==> src/rtl/instr_controller.sv <==
// Instruction controller: latches a 16-bit instruction and sequences the
// register-file and shift/ALU datapath controls for it, one instruction at a time.
module instr_controller (
  input  logic        clk,
  input  logic        rst_n,
  input  logic [15:0] instr_in,
  input  logic        load,
  input  logic        s,
  output logic        w,
  output logic        err,
  output logic [2:0]  readnumA,
  output logic [2:0]  readnumB,
  output logic [2:0]  writenum,
  output logic        write,
  output logic        loada,
  output logic        loadb,
  output logic        loadc,
  output logic        loads,
  output logic        asel,
  output logic        bsel,
  output logic        vsel,
  output logic [1:0]  shift,
  output logic [1:0]  ALUop,
  output logic [15:0] sximm8
);

  typedef enum logic [2:0] {
    S_WAIT      = 3'd0,
    S_DECODE    = 3'd1,
    S_GET_A     = 3'd2,
    S_GET_B     = 3'd3,
    S_EXEC      = 3'd4,
    S_WRITE_REG = 3'd5,
    S_WRITE_IMM = 3'd6
  } state_e;

  state_e      state_q, state_d;
  logic [15:0] ir_q, ir_d;
  logic        err_q, err_d;

  logic [2:0] opcode;
  logic [1:0] op;
  logic [2:0] rn;
  logic [2:0] rd;
  logic [1:0] sh;
  logic [2:0] rm;

  logic isMovImm;
  logic isMovReg;
  logic isAlu;
  logic isCmp;
  logic isMvn;

  assign opcode = ir_q[15:13];
  assign op     = ir_q[12:11];
  assign rn     = ir_q[10:8];
  assign rd     = ir_q[7:5];
  assign sh     = ir_q[4:3];
  assign rm     = ir_q[2:0];

  assign isMovImm = (opcode == 3'b110) && (op == 2'b10);
  assign isMovReg = (opcode == 3'b110) && (op == 2'b00);
  assign isAlu    = (opcode == 3'b101);
  assign isCmp    = isAlu && (op == 2'b01);
  assign isMvn    = isAlu && (op == 2'b11);

  always_ff @(posedge clk or negedge rst_n) begin
    if (!rst_n) begin
      state_q <= S_WAIT;
      ir_q    <= 16'h0000;
      err_q   <= 1'b0;
    end else begin
      state_q <= state_d;
      ir_q    <= ir_d;
      err_q   <= err_d;
    end
  end

  // IR only updates in WAIT, so decode always sees the word present when s was accepted.
  always_comb begin
    state_d = state_q;
    ir_d    = ir_q;
    err_d   = err_q;
    case (state_q)
      S_WAIT: begin
        if (load) ir_d = instr_in;
        if (s) begin
          state_d = S_DECODE;
          err_d   = 1'b0;
        end
      end
      S_DECODE: begin
        if (isMovImm)               state_d = S_WRITE_IMM;
        else if (isMovReg || isMvn) state_d = S_GET_B;
        else if (isAlu)             state_d = S_GET_A;
        else begin
          state_d = S_WAIT;
          err_d   = 1'b1;
        end
      end
      S_GET_A:     state_d = S_GET_B;
      S_GET_B:     state_d = S_EXEC;
      S_EXEC:      state_d = isCmp ? S_WAIT : S_WRITE_REG;
      S_WRITE_REG: state_d = S_WAIT;
      S_WRITE_IMM: state_d = S_WAIT;
      default:     state_d = S_WAIT;
    endcase
  end

  assign err      = err_q;
  assign readnumA = rn;
  assign readnumB = rm;
  assign sximm8   = {{8{ir_q[7]}}, ir_q[7:0]};
  assign bsel     = 1'b0;

  // Moore outputs: decoded from state and IR only, so reset forces them at once.
  always_comb begin
    w        = 1'b0;
    write    = 1'b0;
    loada    = 1'b0;
    loadb    = 1'b0;
    loadc    = 1'b0;
    loads    = 1'b0;
    asel     = 1'b0;
    vsel     = 1'b0;
    shift    = 2'b00;
    ALUop    = 2'b00;
    writenum = rd;
    case (state_q)
      S_WAIT:  w = 1'b1;
      S_GET_A: loada = 1'b1;
      S_GET_B: loadb = 1'b1;
      S_EXEC: begin
        shift = sh;
        asel  = isMovReg || isMvn;
        ALUop = isMovReg ? 2'b00 : op;
        loads = isCmp;
        loadc = !isCmp;
      end
      S_WRITE_REG: write = 1'b1;
      S_WRITE_IMM: begin
        write    = 1'b1;
        vsel     = 1'b1;
        writenum = rn;
      end
      default: ;
    endcase
  end

endmodule
==> config.mk <==
export PLATFORM = asap7
export DESIGN_NAME = instr_controller
export DESIGN_NICKNAME = d
export VERILOG_FILES = /design/src/rtl/instr_controller.sv
export SDC_FILE = /design/constraint.sdc
export NUM_CORES = 1
export LEC_CHECK = 0
export ABC_AREA = 0
export BUFFER_PORTS_ARGS = -buffer_cell BUFx4_ASAP7_75t_R
export CORE_ASPECT_RATIO = 1.5
export CORE_UTILIZATION = 34
export CORNER = TC
export DETAILED_ROUTE_END_ITERATION = 8
export GPL_ROUTABILITY_DRIVEN = 0
export GPL_TIMING_DRIVEN = 1
export PLACE_DENSITY = 0.69
export SETUP_SLACK_MARGIN = 15.0
export SLEW_MARGIN = 5
export SYNTH_ARGS = -nofsm -noshare
export SYNTH_HDL_FRONTEND = slang
export SYNTH_SLANG_ARGS = --single-unit
==> constraint.sdc <==
# times in ps, capacitances in fF
create_clock -name clk -period 198 [get_ports clk]
set_clock_uncertainty 20 [all_clocks]
set_input_delay 0 -clock clk [delete_from_list [all_inputs] [get_ports clk]]
set_output_delay 0 -clock clk [all_outputs]
set_load 1 [all_outputs]
==> asap7_excerpts/config.mk <==
# Some lines of asap7/config.mk
# The design's config.mk overrides what is set with ?=.
export DONT_USE_CELLS          = *x1p*_ASAP7* *xp*_ASAP7*
export DONT_USE_CELLS          += SDF* ICG*
export MIN_ROUTING_LAYER       ?= M2
export MIN_CLK_ROUTING_LAYER   ?= M4
export MAX_ROUTING_LAYER       ?= M7
==> asap7_excerpts/tech.lef <==
# Some lines of asap7/lef/asap7_tech_1x_201209.lef
LAYER M2
  TYPE ROUTING ;
  DIRECTION HORIZONTAL ;
  WIDTH 0.018 ;
  PITCH 0.045 0.036 ;
END M2
LAYER M3
  TYPE ROUTING ;
  DIRECTION VERTICAL ;
  PITCH 0.036 ;
  WIDTH 0.018 ;
END M3
LAYER M4
  TYPE ROUTING ;
  DIRECTION HORIZONTAL ;
  PITCH 0.048 ;
  WIDTH 0.024 ;
END M4
LAYER M5
  TYPE ROUTING ;
  DIRECTION VERTICAL ;
  PITCH 0.048 ;
  WIDTH 0.024 ;
END M5
LAYER M6
  TYPE ROUTING ;
  DIRECTION HORIZONTAL ;
  PITCH 0.064 ;
  WIDTH 0.032 ;
END M6
LAYER M7
  TYPE ROUTING ;
  DIRECTION VERTICAL ;
  PITCH 0.064 ;
  WIDTH 0.032 ;
  TYPE ROUTING ;
  DIRECTION VERTICAL ;
END M7
# Some lines of asap7/lef/asap7sc7p5t_28_R_1x_220121a.lef
SITE asap7sc7p5t
  CLASS CORE ;
  SIZE 0.054 BY 0.270 ;
END asap7sc7p5t
==> asap7_excerpts/setRC.tcl <==
# Some lines of asap7/setRC.tcl
# Resistance in kohm and capacitance in fF, per um of wire. Final timing uses extracted values instead.
set_layer_rc -layer M2 -resistance 4.62311E-02 -capacitance 1.84542E-01
set_layer_rc -layer M3 -resistance 3.63251E-02 -capacitance 1.53955E-01
set_layer_rc -layer M4 -resistance 2.03083E-02 -capacitance 1.89434E-01
set_layer_rc -layer M5 -resistance 1.93005E-02 -capacitance 1.71593E-01
set_layer_rc -layer M6 -resistance 1.18619E-02 -capacitance 1.76146E-01
set_layer_rc -layer M7 -resistance 1.25311E-02 -capacitance 1.47030E-01
set_wire_rc -signal -resistance 3.23151E-02 -capacitance 1.73323E-01
set_wire_rc -clock -resistance 5.13971E-02 -capacitance 1.44549E-01
==> asap7_excerpts/cells.lib <==
/* An excerpt, not the whole library; the values are those that the flow read. Cells: for some kinds
   of gate, the type with the most instances after synthesis of run 1. It also covers part of the
   worst setup path after synthesis of run 1. Some of that path's arcs have their delay table, with
   only the index points near the path's slews and loads. Of an arc's conditions, only those that
   set its delay on the path are kept. The other tables are samples, cut to their first index
   points. Units and nominal conditions, the same in each file, are given once. Everything else is
   left out. */
/* asap7/lib/NLDM/asap7sc7p5t_AO_RVT_TT_nldm_211120.lib.gz */
library (asap7sc7p5t_AO_RVT_TT_nldm_211120) {
  delay_model : table_lookup;
  capacitive_load_unit (1,ff);
  leakage_power_unit : "1pW";
  time_unit : "1ps";
  voltage_unit : "1V";
  nom_temperature : 25;
  nom_voltage : 0.7;
  operating_conditions (PVT_0P7V_25C) {
    process : 1;
    temperature : 25;
    voltage : 0.7;
  }
  lu_table_template (delay_template_7x7_x1) {
    variable_1 : input_net_transition;
    variable_2 : total_output_net_capacitance;
  }
  cell (AO21x2_ASAP7_75t_R) {
    area : 0.10206;
    pin (Y) {
      direction : output;
      function : "(A1 * A2) + (B)";
      timing () {
        related_pin : "B";
        timing_sense : positive_unate;
        timing_type : combinational;
        when : "(!A1 * A2)";
        cell_rise (delay_template_7x7_x1) {
          index_1 ("10, 20");
          index_2 ("1.44, 2.88");
          values ( \
            "17.4474, 20.7418", \
            "20.6927, 23.9607" \
          );
        }
      }
    }
    pin (A1) {
      direction : input;
      capacitance : 0.556339;
    }
    pin (A2) {
      direction : input;
      capacitance : 0.5718;
    }
    pin (B) {
      direction : input;
      capacitance : 0.572446;
    }
  }
}
/* asap7/lib/NLDM/asap7sc7p5t_INVBUF_RVT_TT_nldm_220122.lib.gz */
library (asap7sc7p5t_INVBUF_RVT_TT_nldm_211120) {
  lu_table_template (delay_template_7x7_x1) {
    variable_1 : input_net_transition;
    variable_2 : total_output_net_capacitance;
  }
  power_lut_template (power_template_7x7_x1) {
    variable_1 : input_transition_time;
    variable_2 : total_output_net_capacitance;
  }
  cell (BUFx12f_ASAP7_75t_R) {
    area : 0.26244;
    pin (Y) {
      direction : output;
      function : "A";
      timing () {
        related_pin : "A";
        timing_sense : positive_unate;
        timing_type : combinational;
        cell_fall (delay_template_7x7_x1) {
          index_1 ("10, 20, 40");
          index_2 ("5.76, 11.52");
          values ( \
            "18.1214, 20.4883", \
            "21.6225, 23.9807", \
            "27.5888, 30.0249" \
          );
        }
      }
    }
    pin (A) {
      direction : input;
      capacitance : 2.34288;
    }
  }
  cell (BUFx2_ASAP7_75t_R) {
    area : 0.0729;
    leakage_power () {
      value : 136.426;
    }
    pin (Y) {
      direction : output;
      function : "A";
      internal_power () {
        related_pin : "A";
        rise_power (power_template_7x7_x1) {
          index_1 ("5, 10");
          index_2 ("1.44, 2.88, 5.76");
          values ( \
            "0.173793, 0.182104, 0.189609", \
            "0.170148, 0.177769, 0.186268" \
          );
        }
      }
    }
    pin (A) {
      direction : input;
      capacitance : 0.534279;
    }
  }
  cell (INVx1_ASAP7_75t_R) {
    area : 0.04374;
    leakage_power () {
      value : 51.1588;
    }
    pin (Y) {
      direction : output;
      function : "!A";
    }
    pin (A) {
      direction : input;
      capacitance : 0.619928;
    }
  }
}
/* asap7/lib/NLDM/asap7sc7p5t_SEQ_RVT_TT_nldm_220123.lib */
library (asap7sc7p5t_SEQ_RVT_TT_nldm_220123) {
  lu_table_template (delay_template_7x7) {
    variable_1 : input_net_transition;
    variable_2 : total_output_net_capacitance;
  }
  power_lut_template (passive_power_template_7x1) {
    variable_1 : input_transition_time;
  }
  cell (DFFASRHQNx1_ASAP7_75t_R) {
    area : 0.37908;
    leakage_power () {
      value : 288.555;
    }
    pin (QN) {
      direction : output;
      function : "IQN";
      timing () {
        related_pin : "CLK";
        timing_sense : non_unate;
        timing_type : rising_edge;
        cell_fall (delay_template_7x7) {
          index_1 ("5, 10, 20");
          index_2 ("2.88, 5.76, 11.52");
          values ( \
            "67.2161, 80.6453, 102.26", \
            "68.9454, 82.3745, 103.994", \
            "72.3062, 85.7377, 107.359" \
          );
        }
      }
    }
    pin (CLK) {
      direction : input;
      capacitance : 0.462899;
      internal_power () {
        when : "(!D * !RESETN * !SETN * !QN)";
        rise_power (passive_power_template_7x1) {
          index_1 ("5, 10");
          values ( \
            "0.267014, 0.264108" \
          );
        }
      }
    }
    pin (D) {
      direction : input;
      capacitance : 0.561679;
    }
    pin (RESETN) {
      direction : input;
      capacitance : 0.73979;
    }
    pin (SETN) {
      direction : input;
      capacitance : 1.07945;
    }
    ff (IQN,IQNN) {
      clear : "!SETN";
      clocked_on : "CLK";
      next_state : "!D";
      preset : "!RESETN";
    }
  }
}
/* asap7/lib/NLDM/asap7sc7p5t_SIMPLE_RVT_TT_nldm_211120.lib.gz */
library (asap7sc7p5t_SIMPLE_RVT_TT_nldm_211120) {
  lu_table_template (delay_template_7x7_x1) {
    variable_1 : input_net_transition;
    variable_2 : total_output_net_capacitance;
  }
  cell (AND2x4_ASAP7_75t_R) {
    area : 0.1458;
    pin (Y) {
      direction : output;
      function : "(A * B)";
      timing () {
        related_pin : "B";
        timing_sense : positive_unate;
        timing_type : combinational;
        cell_fall (delay_template_7x7_x1) {
          index_1 ("5, 10, 20, 40");
          index_2 ("5.76, 11.52, 23.04");
          values ( \
            "21.3482, 26.6195, 36.3017", \
            "23.0185, 28.2811, 37.9827", \
            "26.6441, 31.7598, 41.4438", \
            "33.0329, 38.357, 48.0821" \
          );
        }
      }
    }
    pin (A) {
      direction : input;
      capacitance : 1.02282;
    }
    pin (B) {
      direction : input;
      capacitance : 0.986417;
    }
  }
  cell (AND3x4_ASAP7_75t_R) {
    area : 0.20412;
    pin (Y) {
      direction : output;
      function : "(A * B * C)";
      timing () {
        related_pin : "C";
        timing_sense : positive_unate;
        timing_type : combinational;
        cell_fall (delay_template_7x7_x1) {
          index_1 ("40, 80");
          index_2 ("2.88, 5.76");
          values ( \
            "40.268, 43.7682", \
            "52.85, 56.5918" \
          );
        }
      }
    }
    pin (A) {
      direction : input;
      capacitance : 0.994911;
    }
    pin (B) {
      direction : input;
      capacitance : 0.952843;
    }
    pin (C) {
      direction : input;
      capacitance : 0.984791;
    }
  }
  cell (NOR2x1_ASAP7_75t_R) {
    area : 0.08748;
    pin (Y) {
      direction : output;
      function : "(!A * !B)";
      timing () {
        related_pin : "B";
        timing_sense : negative_unate;
        timing_type : combinational;
        cell_rise (delay_template_7x7_x1) {
          index_1 ("5, 10, 20, 40");
          index_2 ("0.72, 1.44");
          values ( \
            "8.21993, 11.1629", \
            "9.71345, 12.7294", \
            "12.2779, 15.8252", \
            "15.6756, 20.4139" \
          );
        }
      }
    }
    pin (A) {
      direction : input;
      capacitance : 1.00136;
    }
    pin (B) {
      direction : input;
      capacitance : 1.01718;
    }
  }
}
# Word level (Yosys, flattened, before mapping)
# Cells that the tools add are included.
# word_totals
inputBits	20
output_inout_bits	39
register_bits	20
# op_classes
mux	23
eq_ne	15
n_reduce_logical	12
# ops
cell	count
$eq 3x3->1 const B	5
$pmux 3 s5	1
$mux 1	12
$mux 3	4
$mux 2	5
$ne 2x2->1 const B	4
$eq 3x2->1 const B	2
$reduce_and 5->1	1
$eq 2x2->1 const B	2
$logic_and 1x1->1	4
$eq 3x1->1 const B	1
$logic_not 3->1	1
$eq 2x1->1 const B	1
$logic_not 2->1	1
$pmux 1 s2	1
$reduce_and 2->1	1
$reduce_bool 2->1	1
$reduce_or 2->1	1
$logic_not 1->1	1
$logic_or 1x1->1	1

# Longest topological paths before layout
# Gate-level depths: netlist of run 1.
# depth
word_depth	6
depth_mapped	5
ltp_nobuf	4

# Least setup slack after synthesis of run 1
# No wires, ideal clock.
# synth_timing
kind	register -> register
startpoint	register state_q[2]
endpoint	register ir_q[11]
setup_slack_ps	-26.6
stages_incl_launch_ff	6
required_ps	159.2
arrival_ps	185.9
n_path_buf	1
synth_period_minus_slack_ps	224.6
cell_sequence	DFFASRHQNx1 AND3x4 AND2x4 BUFx12f NOR2x1 AO21x2
# synth_via
elab_chain_cells	2
# synth_rtl
element	line	source
from (decl)	37	state_e state_q, state_d;
from (signal assigned)	73	state_q <= state_d;
$logic_not 3->1	84	case (state_q)
$reduce_and 2->1 (no line)	--	
to (signal assigned)	74	ir_q <= ir_d;
to (decl)	38	logic [15:0] ir_q, ir_d;
# Every way passes these cells.
# A chain may end at the register's enable or synchronous reset.

# Final worst setup path of run 1
# layout_timing
startpoint	register ir_q[11]
endpoint	output port asel
# layout_via
elab_chain_cells	4
# layout_rtl
element	line	source
$eq 2x2->1 / $logic_not 2->1 (equally long branches)	65, 62	
$logic_and 1x1->1 (on tied branches)	65, 62	
$logic_or 1x1->1 *	135	asel = isMovReg || isMvn;
$mux 1 *	129	case (state_q)
to (decl)	19	output logic asel,
# Every way passes the cells marked *; elsewhere a longest branch is shown, timed or not.

# The excerpt's cells in the synthesized netlist of run 1
# synth_cells_by_type
cell	count	area_um2
BUFx2	24	1.750
INVx1	21	0.919
DFFASRHQNx1	20	7.582
NOR2x1	16	1.400
AO21x2	10	1.021
BUFx12f	2	0.525
AND2x4	2	0.292
AND3x4	1	0.204
types not in the excerpt (17)	43	4.097
total	139	17.788

# Worst setup path after synthesis of run 1, arc by arc
# No wires, ideal clock.
# synth_path_start
kind	register -> register
launch_clock_arrival_ps	0.0
# synth_path_arcs
cell	pins	edges	input_transition_ps	output_load_fF	arc_delay_ps	out_arrival_ps
DFFASRHQNx1	CLK to QN	rise to fall	0.0	4.11	71.2	71.2
AND3x4	C to Y	fall to fall	46.0	1.99	41.1	112.3
AND2x4	B to Y	fall to fall	11.1	7.34	24.9	137.1
BUFx12f	A to Y	fall to fall	17.1	10.15	22.4	159.5
NOR2x1	B to Y	fall to rise	11.4	0.57	9.4	169.0
AO21x2	B to Y	rise to rise	14.5	0.56	16.9	185.9
# synth_capture
arrival_ps	185.9
required_ps	159.2
setup_slack_ps	-26.6

==> out/metrics.yaml, run 1 <==
die_w_um: 7.91
reg2reg_from: "state_q[1]"
root_buffer: "BUFx2"
yosys-top-cells-area: "DFFASRHQNx1 43%, BUFx2 9.8%, NOR2x1 7.9%"
portBuffers: 57
crit_type: "reg -> out"
ctsLongestPathBuffers: 2
drv_slew: 0
synthArstFlopShare: 1.00
critPathMaxFanout: 3
grt_overflow: 0
cp.arrival_ps: 233
final.period_utilization: 1.28
rsz0062_at_grt: "yes"
synth_top_area_cell: "DFFASRHQNx1"
timing.fmax_ghz: 3.96
nFillCells: 263
via_count: 1674
maxCapViolCount: 0
cts_tree: "done"
synth_seq_cells: 20
grt_pass1_wl_um: 728
cts_made_buffers: 3
cts.sinks: 20
yosys.cell_count.top_type: "BUFx2"
grtUsageTotal: 0.0655
final.min_clock_period_ps: 253
synth_top_area_frac: 0.426
setup_ws_ps: -54.6
diodes: 0
startpoint: "ir_q[11]"
dieArea_um2: 85.8
insertion_delay_ps: 46
synth_common_cells: "24 x BUFx2, 21 x INVx1, 20 x DFFASRHQNx1"
utilization: 0.701
routed_via_density: 4.77
dr.pass1.iters: 3
path_cells: "BUFx3 -> AND4x2 -> OA21x2 -> AND2x4 -> BUFx6f"
vdd_drop_max_uv: 14200
syn_inst: 139
dp_hpwl_um: 274
grt_start_max_net_pins: 21
multi_input_area_um2: 8.76
finalSetupTns_ps: -1372
relSlewSlack: 0.727
htreeDepth: 1
hold_class: "in -> reg"
regArea_um2: 7.58
critPathBufInv: 2
nets: 308
fp.dieH_um: 10.9
synth-main-ff-cell: "DFFASRHQNx1"
wl_um: 447
endpoint_kind: "output pin"
drive_gt1_frac: 0.749
cts.clk_slew.worst_paths_ps: 36
drc: 0
powerDensity_nw_per_um2: 31600
critical-path-top-delay-family: "flip-flops"
yosys_warnings: 1
ant_nets: 0
status: "finished, violations left"
start_util: 0.353
pre_cts_ws_ps: -30.8
seq_area_frac_synth: 0.426
grt_pass1_vias: 1779
design.core.area_um2: 50.4
hp-start: "load"
avgSynthCellArea_um2: 0.128
ys_types: 25
synth_area_um2: 17.8
drt_iter0_drc: 32
tightest_slew_ps: 87.4
failed_checks: "setup timing"
row_count: 32
cpMaxStageDelayCell: "DFFASRHQNx1"
slowest_delay_ps: 71
area_growth_pct: 98.4
startpoint_type: "register"
hold_viol: 0
num_io_pins: 59
power.leakage_nw: 34.0
cp_data_required_time_ps: 178
finalSetupViolations: 35
hold_slack_ps: 3.13
wl_per_cell_um: 1.27
## through the flow
stage | power [W] | std cells | cell area (um^2)
finish | 0.00112 | 351 | 35.3
global route | 0.00116 | 351 | 35.3
CTS | 0.00104 | 343 | 33.8
detailed placement | 0.000781 | 265 | 25.3
global placement | 0.000777 | 265 | 25.3
floorplan | 0.000632 | 158 | 18.9
## cell type report
class	instances	share of cell area
well taps	64	0.0529
inverters	21	0.0314
flip-flops and latches	20	0.215
multi-input cells	71	0.248
repair buffers	150	0.416
clock buffers	4	0.0112
tie cells	21	0.0260
## tightest hold or removal path, stage by stage
cell and delay [ps]:
BUFx2 15, BUFx4 27, AND2x4 26, AO21x1 23
## what timing repair did
action                                 4_1_cts  5_1_grt
setup endpoints to repair                   51       58
hold buffers                                55        0
gates cloned                                 3        0
resized for setup                           75       30
endpoints found under the hold margin       38        0
setup buffers                               17       10
pin swaps                                   20       21
## sequential cells by signal, summed over array words and instances (netlist names)
name     cells
err          1
state_q      3
ir_q        16
## cell families (layout without fill, tap and decap cells)
logic type | count (synthesis) | count (layout) | synth area share
AO/OA/AOI/OAI | 24 | 24 | 0.139
XOR/XNOR | 1 | 1 | 0.00902
buffers and inverters | 48 | 175 | 0.184
flip-flops | 20 | 20 | 0.426
other | 2 | 21 | 0.00492
AND/OR/NAND/NOR | 44 | 46 | 0.237
## layout by cell type, fill, tap and decap left out, types with 2 or more instances in the layout
master / instances
AND2x4: 7
INVx2: 10
NAND2x1: 3
BUFx2: 58
AO21x2: 10
AO21x1: 7
TIEHIx1: 20
INVx1: 10
NOR2x1: 4
BUFx6f: 29
AND4x1: 2
BUFx4: 21
AND2x6: 2
NOR2x2: 12
AND4x2: 2
AND3x1: 3
AND3x4: 6
BUFx3: 33
BUFx4f: 12
DFFASRHQNx1: 20
OR2x2: 2
OA21x2: 4
## report_power, final
group | total (W) | switching (W) | internal, W
registers | 0.000241 | 0.0000431 | 0.000198
logic | 0.000806 | 0.000307 | 0.000499
clock network | 0.0000695 | 0.0000369 | 0.0000326
## worst paths after layout
path / slack, ps / to / cells past startpoint
setup reg to reg: -43 / ir_q[15] / 6
hold reg to reg: 38 / err / 1
hold / removal: 3 / ir_q[4] / 4
max in group asynchronous: 126 / ir_q[4] / 5
min in group asynchronous: 6 / err / 5
setup / recovery: -55 / asel / 5
## metal layers
layer	wire, um	vias up	GRT usage
M1	-	692	-
M4	40	33	0.0251
M2	132	857	0.106
M5	24	0	0.0305
M3	250	92	0.152
M7	0	-	0
M6	0	0	0
(Power assumes the default switching activity.)
==> run 2, diff against run 1 <==
- HOLD_SLACK_MARGIN: not set -> 2.0
- PLACE_DENSITY: 0.69 -> not set
==> run 2 against run 1 <==
Against the previous run:
- the flow still finishes with violations (setup timing)
- critical path depth stayed put
- combinational power is 1% lower
- flip-flop and latch count stayed put
==> out/metrics.yaml, run 2 (same netlist as run 1, synthesis figures left out) <==
status: "finished, violations left"  # unchanged
failed_checks: "setup timing"  # unchanged
dr.pass1.iters: 3  # unchanged
num_io_pins: 59  # unchanged
critPathMaxFanout: 4  # was 3
via_count: 1670  # was 1674
hp-start: "load"  # unchanged
startpoint: "ir_q[11]"  # unchanged
power.leakage_nw: 33.1  # was 34.0 nW
setup_ws_ps: -57.7  # was -54.6 ps
grt_overflow: 0  # unchanged
ctsLongestPathBuffers: 2  # unchanged
top_register: "ir_q"  # unchanged
nFillCells: 263  # unchanged
timing.fmax_ghz: 3.91  # was 3.96 GHz
fp.dieH_um: 10.9  # unchanged
start_util: 0.353  # unchanged
drive_gt1_frac: 0.737  # was 0.749
diodes: 0  # unchanged
cp_data_required_time_ps: 178  # about the same
drc: 0  # unchanged
drv_slew: 0  # unchanged
drt_iter0_drc: 20  # was 32
path_cells: "INVx1 -> AND4x2 -> OA21x2 -> AND2x4 -> BUFx6f"  # was BUFx3 -> AND4x2 -> OA21x2 -> AND2x4 -> BUFx6f
largest_reg_flops: 16  # unchanged
dieArea_um2: 85.8  # unchanged
wl_m2_um: 129  # was 132 um
rrSetupSlack_ps: -45  # was -43 ps
finalSetupTns_ps: -1421  # was -1372 ps
wl_m3_um: 248  # was 250 um
relSlewSlack: 0.729  # was 0.727
htreeDepth: 1  # unchanged
finalSetupViolations: 40  # was 35
cts.sinks: 20  # unchanged
reg2reg_from: "state_q[1]"  # unchanged
grt_pass1_wl_um: 718  # was 728 um
root_buffer: "BUFx2"  # unchanged
slowest_delay_ps: 76  # was 71 ps
cts_made_buffers: 3  # unchanged
mostFrequentLayoutCells: "58 x BUFx2, 37 x BUFx3, 27 x BUFx4, 27 x BUFx6f"  # was 58 x BUFx2, 33 x BUFx3, 29 x BUFx6f, 21 x BUFx4
final.period_utilization: 1.29  # was 1.28
final_common_cell: "BUFx2"  # unchanged
routed_via_density: 4.73  # was 4.77
cpMaxStageDelayCell: "DFFASRHQNx1"  # unchanged
powerDensity_nw_per_um2: 31600  # about the same
cts_tree: "done"  # unchanged
dp_hpwl_um: 299  # was 274 um
hold_slack_ps: 4.38  # was 3.13 ps
p_total_w: 0.00111  # was 0.00112 W
wl_um: 442  # was 447 um
cts.clk_slew.worst_paths_ps: 33  # was 36 ps
grtUsageTotal: 0.0656  # was 0.0655
grt_start_max_net_pins: 21  # unchanged
startpoint_type: "register"  # unchanged
die_w_um: 7.91  # unchanged
row_count: 32  # unchanged
ant_nets: 0  # unchanged
final.min_clock_period_ps: 256  # was 253 ps
hold_class: "in -> reg"  # unchanged
tightest_slew_ps: 86.7  # was 87.4 ps
topRoutingLayerUsed: "M5"  # unchanged
hold_viol: 0  # unchanged
wl_per_cell_um: 1.25  # was 1.27 um
maxCapViolCount: 0  # unchanged
area_growth_pct: 96.6  # was 98.4%
rsz0062_at_grt: "yes"  # unchanged
cp.arrival_ps: 236  # was 233 ps
crit_type: "reg -> out"  # unchanged
wl_m4_um: 32  # was 40 um
vdd_drop_max_uv: 13400  # was 14200 uV
portBuffers: 57  # unchanged
grt_pass1_vias: 1702  # was 1779
nets: 310  # was 308
insertion_delay_ps: 46  # about the same
endpoint_kind: "output pin"  # unchanged
design.core.area_um2: 50.4  # unchanged
[run 2: metal layers]
| metal | track usage | up-vias |
|---|---|---|
| M1 | - | 696 |
| M2 | 0.112 | 857 |
| M3 | 0.146 | 76 |
| M4 | 0.0221 | 41 |
| M5 | 0.0358 | 0 |
| M6 | 0 | 0 |
| M7 | 0 | - |
[run 2: area by class of cell]
cell class,count,area (um^2),share of cell area
Timing Repair Buffer,152,14.6,0.419
Multi-Input combinational cell,71,8.53,0.244
Sequential cell,20,7.58,0.217
Tap cell,64,1.87,0.0534
Inverter,21,1.05,0.0300
Tie cell,21,0.919,0.0263
Clock buffer,4,0.394,0.0113
[run 2: report_power, final]
| part | internal (W) | switching, W | total, W |
|---|---|---|---|
| combinational | 0.000496 | 0.000299 | 0.000795 |
| clock | 0.0000326 | 0.0000350 | 0.0000676 |
| sequential | 0.000198 | 0.0000441 | 0.000242 |
[run 2: worst paths after layout]
| path | endpoint | cells past startpoint |
|---|---|---|
| worst min-delay path | ir_q[15] | 4 |
| min in group asynchronous | err | 5 |
| worst max-delay path | asel | 5 |
| worst max register to register | ir_q[0] | 6 |
| worst min register to register | err | 2 |
| max in group asynchronous | ir_q[8] | 5 |
[run 2: critical path: cells and delay by family, from the launching register on]
kind,cells,cell delay [ps]
AND/OR/NAND/NOR,2,54
flip-flops,1,76
buffers and inverters,2,35
AO/OA/AOI/OAI,1,24
[run 2: through the flow]
stage | instances | instance area [um^2] | setup WS, ps | utilization
after floorplan | 158 | 18.9 | -26.6 | -
final | 353 | 35.0 | -57.7 | 0.694
after global placement | 266 | 25.4 | -27.7 | 0.504
after detailed placement | 266 | 25.4 | -31.9 | 0.504
after CTS | 343 | 33.4 | -57.4 | 0.663
after global routing | 353 | 35.0 | -64.4 | 0.694
[run 2: timing repair]
action                                  in CTS  in global routing
setup buffers                               16                 10
endpoints found under the setup margin      51                 58
hold buffers                                55                  0
gates cloned                                 3                  0
gates resized for setup                     64                 23
pin swaps                                   15                 17
endpoints found under the hold margin       38                  0
==> run 3, diff against run 2 <==
- CORE_UTILIZATION: 34 -> 40
- MAX_ROUTING_LAYER: not set -> M5
- PLACE_DENSITY: not set -> 0.71
- RECOVER_POWER: not set -> 100
==> run 3 against run 2 <==
Against the previous run:
- the run still ends with setup timing unresolved
- via count grew 3.7%
- total power shrank 0.86%
- flip-flop and latch count unchanged
- critical endpoint is now loadc
==> out/metrics.yaml, run 3 (same netlist as run 1, synthesis figures left out) <==
ant_nets: 0  # unchanged
wl_per_cell_um: 1.41  # was 1.25 um
power.leakage_nw: 32.7  # was 33.1 nW
p_comb_frac: 0.727  # was 0.720
die_w_um: 7.44  # was 7.91 um
cts_tree: "done"  # unchanged
dp_hpwl_um: 304  # was 299 um
status: "finished, violations left"  # unchanged
pre_cts_ws_ps: -31.6  # was -31.9 ps
via_count: 1731  # was 1670
portBuffers: 57  # unchanged
utilization: 0.818  # was 0.694
stdcell_count: 344  # was 353
dpl.cell_count: 259  # was 266
powerDensity_nw_per_um2: 31700  # was 31600 nW/um^2
num_io_pins: 59  # unchanged
cts_made_buffers: 3  # unchanged
endpoint_kind: "output pin"  # unchanged
htreeDepth: 1  # unchanged
cts.sinks: 20  # unchanged
design.core.area_um2: 42.3  # was 50.4 um^2
slowest_delay_ps: 78  # was 76 ps
hold_class: "in -> reg"  # unchanged
root_buffer: "BUFx2"  # unchanged
row_count: 29  # was 32
relSlewSlack: 0.722  # was 0.729
final.min_clock_period_ps: 263  # was 256 ps
start_util: 0.421  # was 0.353
p_switching_w: 0.000388  # was 0.000379 W
mostFrequentLayoutCells: "59 x BUFx2, 31 x BUFx4, 30 x BUFx3, 27 x BUFx6f"  # was 58 x BUFx2, 37 x BUFx3, 27 x BUFx4, 27 x BUFx6f
drc: 0  # unchanged
tightest_slew_ps: 88.9  # was 86.7 ps
grt_start_max_net_pins: 21  # unchanged
dr.pass1.iters: 3  # unchanged
startpoint_type: "register"  # unchanged
insertion_delay_ps: 47  # was 46 ps
cp.arrival_ps: 243  # was 236 ps
timing.fmax_ghz: 3.81  # was 3.91 GHz
area_growth_pct: 94.4  # was 96.6%
grtUsageTotal: 0.0988  # was 0.0656
path_cells: "BUFx3 -> OR5x1 -> AND2x4 -> BUFx6f"  # was INVx1 -> AND4x2 -> OA21x2 -> AND2x4 -> BUFx6f
finalSetupTns_ps: -1351  # was -1421 ps
cpMaxStageDelayCell: "DFFASRHQNx1"  # unchanged
hold_slack_ps: 4.90  # was 4.38 ps
swShare: 0.354  # was 0.342
largest_reg_flops: 16  # unchanged
final_common_cell: "BUFx2"  # unchanged
top_register: "ir_q"  # unchanged
finalSetupViolations: 35  # was 40
nets: 307  # was 310
crit_type: "reg -> out"  # unchanged
diodes: 0  # unchanged
seqPwrFrac: 0.222  # was 0.219
rsz0062_at_grt: "yes"  # unchanged
maxCapViolCount: 0  # unchanged
routed_via_density: 5.03  # was 4.73
grt_overflow: 0  # unchanged
failed_checks: "setup timing"  # unchanged
cts.clk_slew.worst_paths_ps: 36  # was 33 ps
drt_iter0_drc: 53  # was 20
final.period_utilization: 1.33  # was 1.29
vdd_drop_max_uv: 15300  # was 13400 uV
grt_pass1_vias: 1752  # was 1702
cp_data_required_time_ps: 178  # about the same
fp.dieH_um: 10.2  # was 10.9 um
drive_gt1_frac: 0.734  # was 0.737
drv_slew: 0  # unchanged
ctsLongestPathBuffers: 2  # unchanged
critPathMaxFanout: 4  # unchanged
p_int_w: 0.000708  # was 0.000727 W
setup_ws_ps: -64.7  # was -57.7 ps
pwr-share-clk: 0.051  # was 0.061
wl_um: 485  # was 442 um
dieArea_um2: 75.7  # was 85.8 um^2
hold_viol: 0  # unchanged
grt_pass1_wl_um: 741  # was 718 um
run 3: power groups by stage:
stage	clock network, W	registers (W)	logic [W]
6_report	0.0000556	0.000243	0.000797
5_1_grt	0.0000589	0.000247	0.000825
3_3_place_gp	0	0.000256	0.000520
4_1_cts	0.0000556	0.000248	0.000687
3_5_place_dp	0	0.000258	0.000528
2_1_floorplan	0	0.000262	0.000370
run 3: through the flow:
step / cell area [um^2] / total power (W)
floorplan: 18.9 / 0.000632
global placement: 25.2 / 0.000776
detailed placement: 25.2 / 0.000786
CTS: 32.5 / 0.000991
global route: 34.6 / 0.00113
finish: 34.6 / 0.00110
run 3: layout make-up:
| cell class | count | area [um^2] |
|---|---|---|
| Clock inverter | 1 | 0.0729 |
| Clock buffer | 3 | 0.219 |
| Timing Repair Buffer | 149 | 14.4 |
| Multi-Input combinational cell | 71 | 8.70 |
| Sequential cell | 20 | 7.58 |
| Tie cell | 21 | 0.919 |
| Fill cell | 192 | 7.70 |
| Tap cell | 58 | 1.69 |
| Inverter | 21 | 1.01 |
run 3: repair_timing:
action                                  CTS  global route
hold endpoints to repair                 38             1
endpoints found under the setup margin   51            58
hold buffers                             55             1
setup buffers                            13            10
gates resized for setup                  54            38
gates cloned                              3             0
pin swaps                                11            21
run 3: path summary, 6_finish.rpt:
check | startpoint | end | slack (ps) | depth (start not counted)
max | ir_q[13] | loadc | -65 | 4
min | instr_in[4] | ir_q[4] | 5 | 5
max reg2reg | ir_q[13] | state_q[2] | -37 | 4
min reg2reg | err | err | 52 | 2
max in group asynchronous | rst_n | state_q[1] | 120 | 5
min in group asynchronous | rst_n | ir_q[1] | 9 | 5
run 3: per-layer routing:
metal  wire length (um)  global-route usage
M2                  146               0.133
M3                  277               0.178
M4                   29              0.0133
M5                   32              0.0423
M6                    0                   -
M7                    0                   -
run 3: critical path, delay by kind of cell (launching register included):
kind / cells / cell delay (ps)
DFF: 1 / 78
and+or+nand+nor: 2 / 72
buffers and inverters: 2 / 44
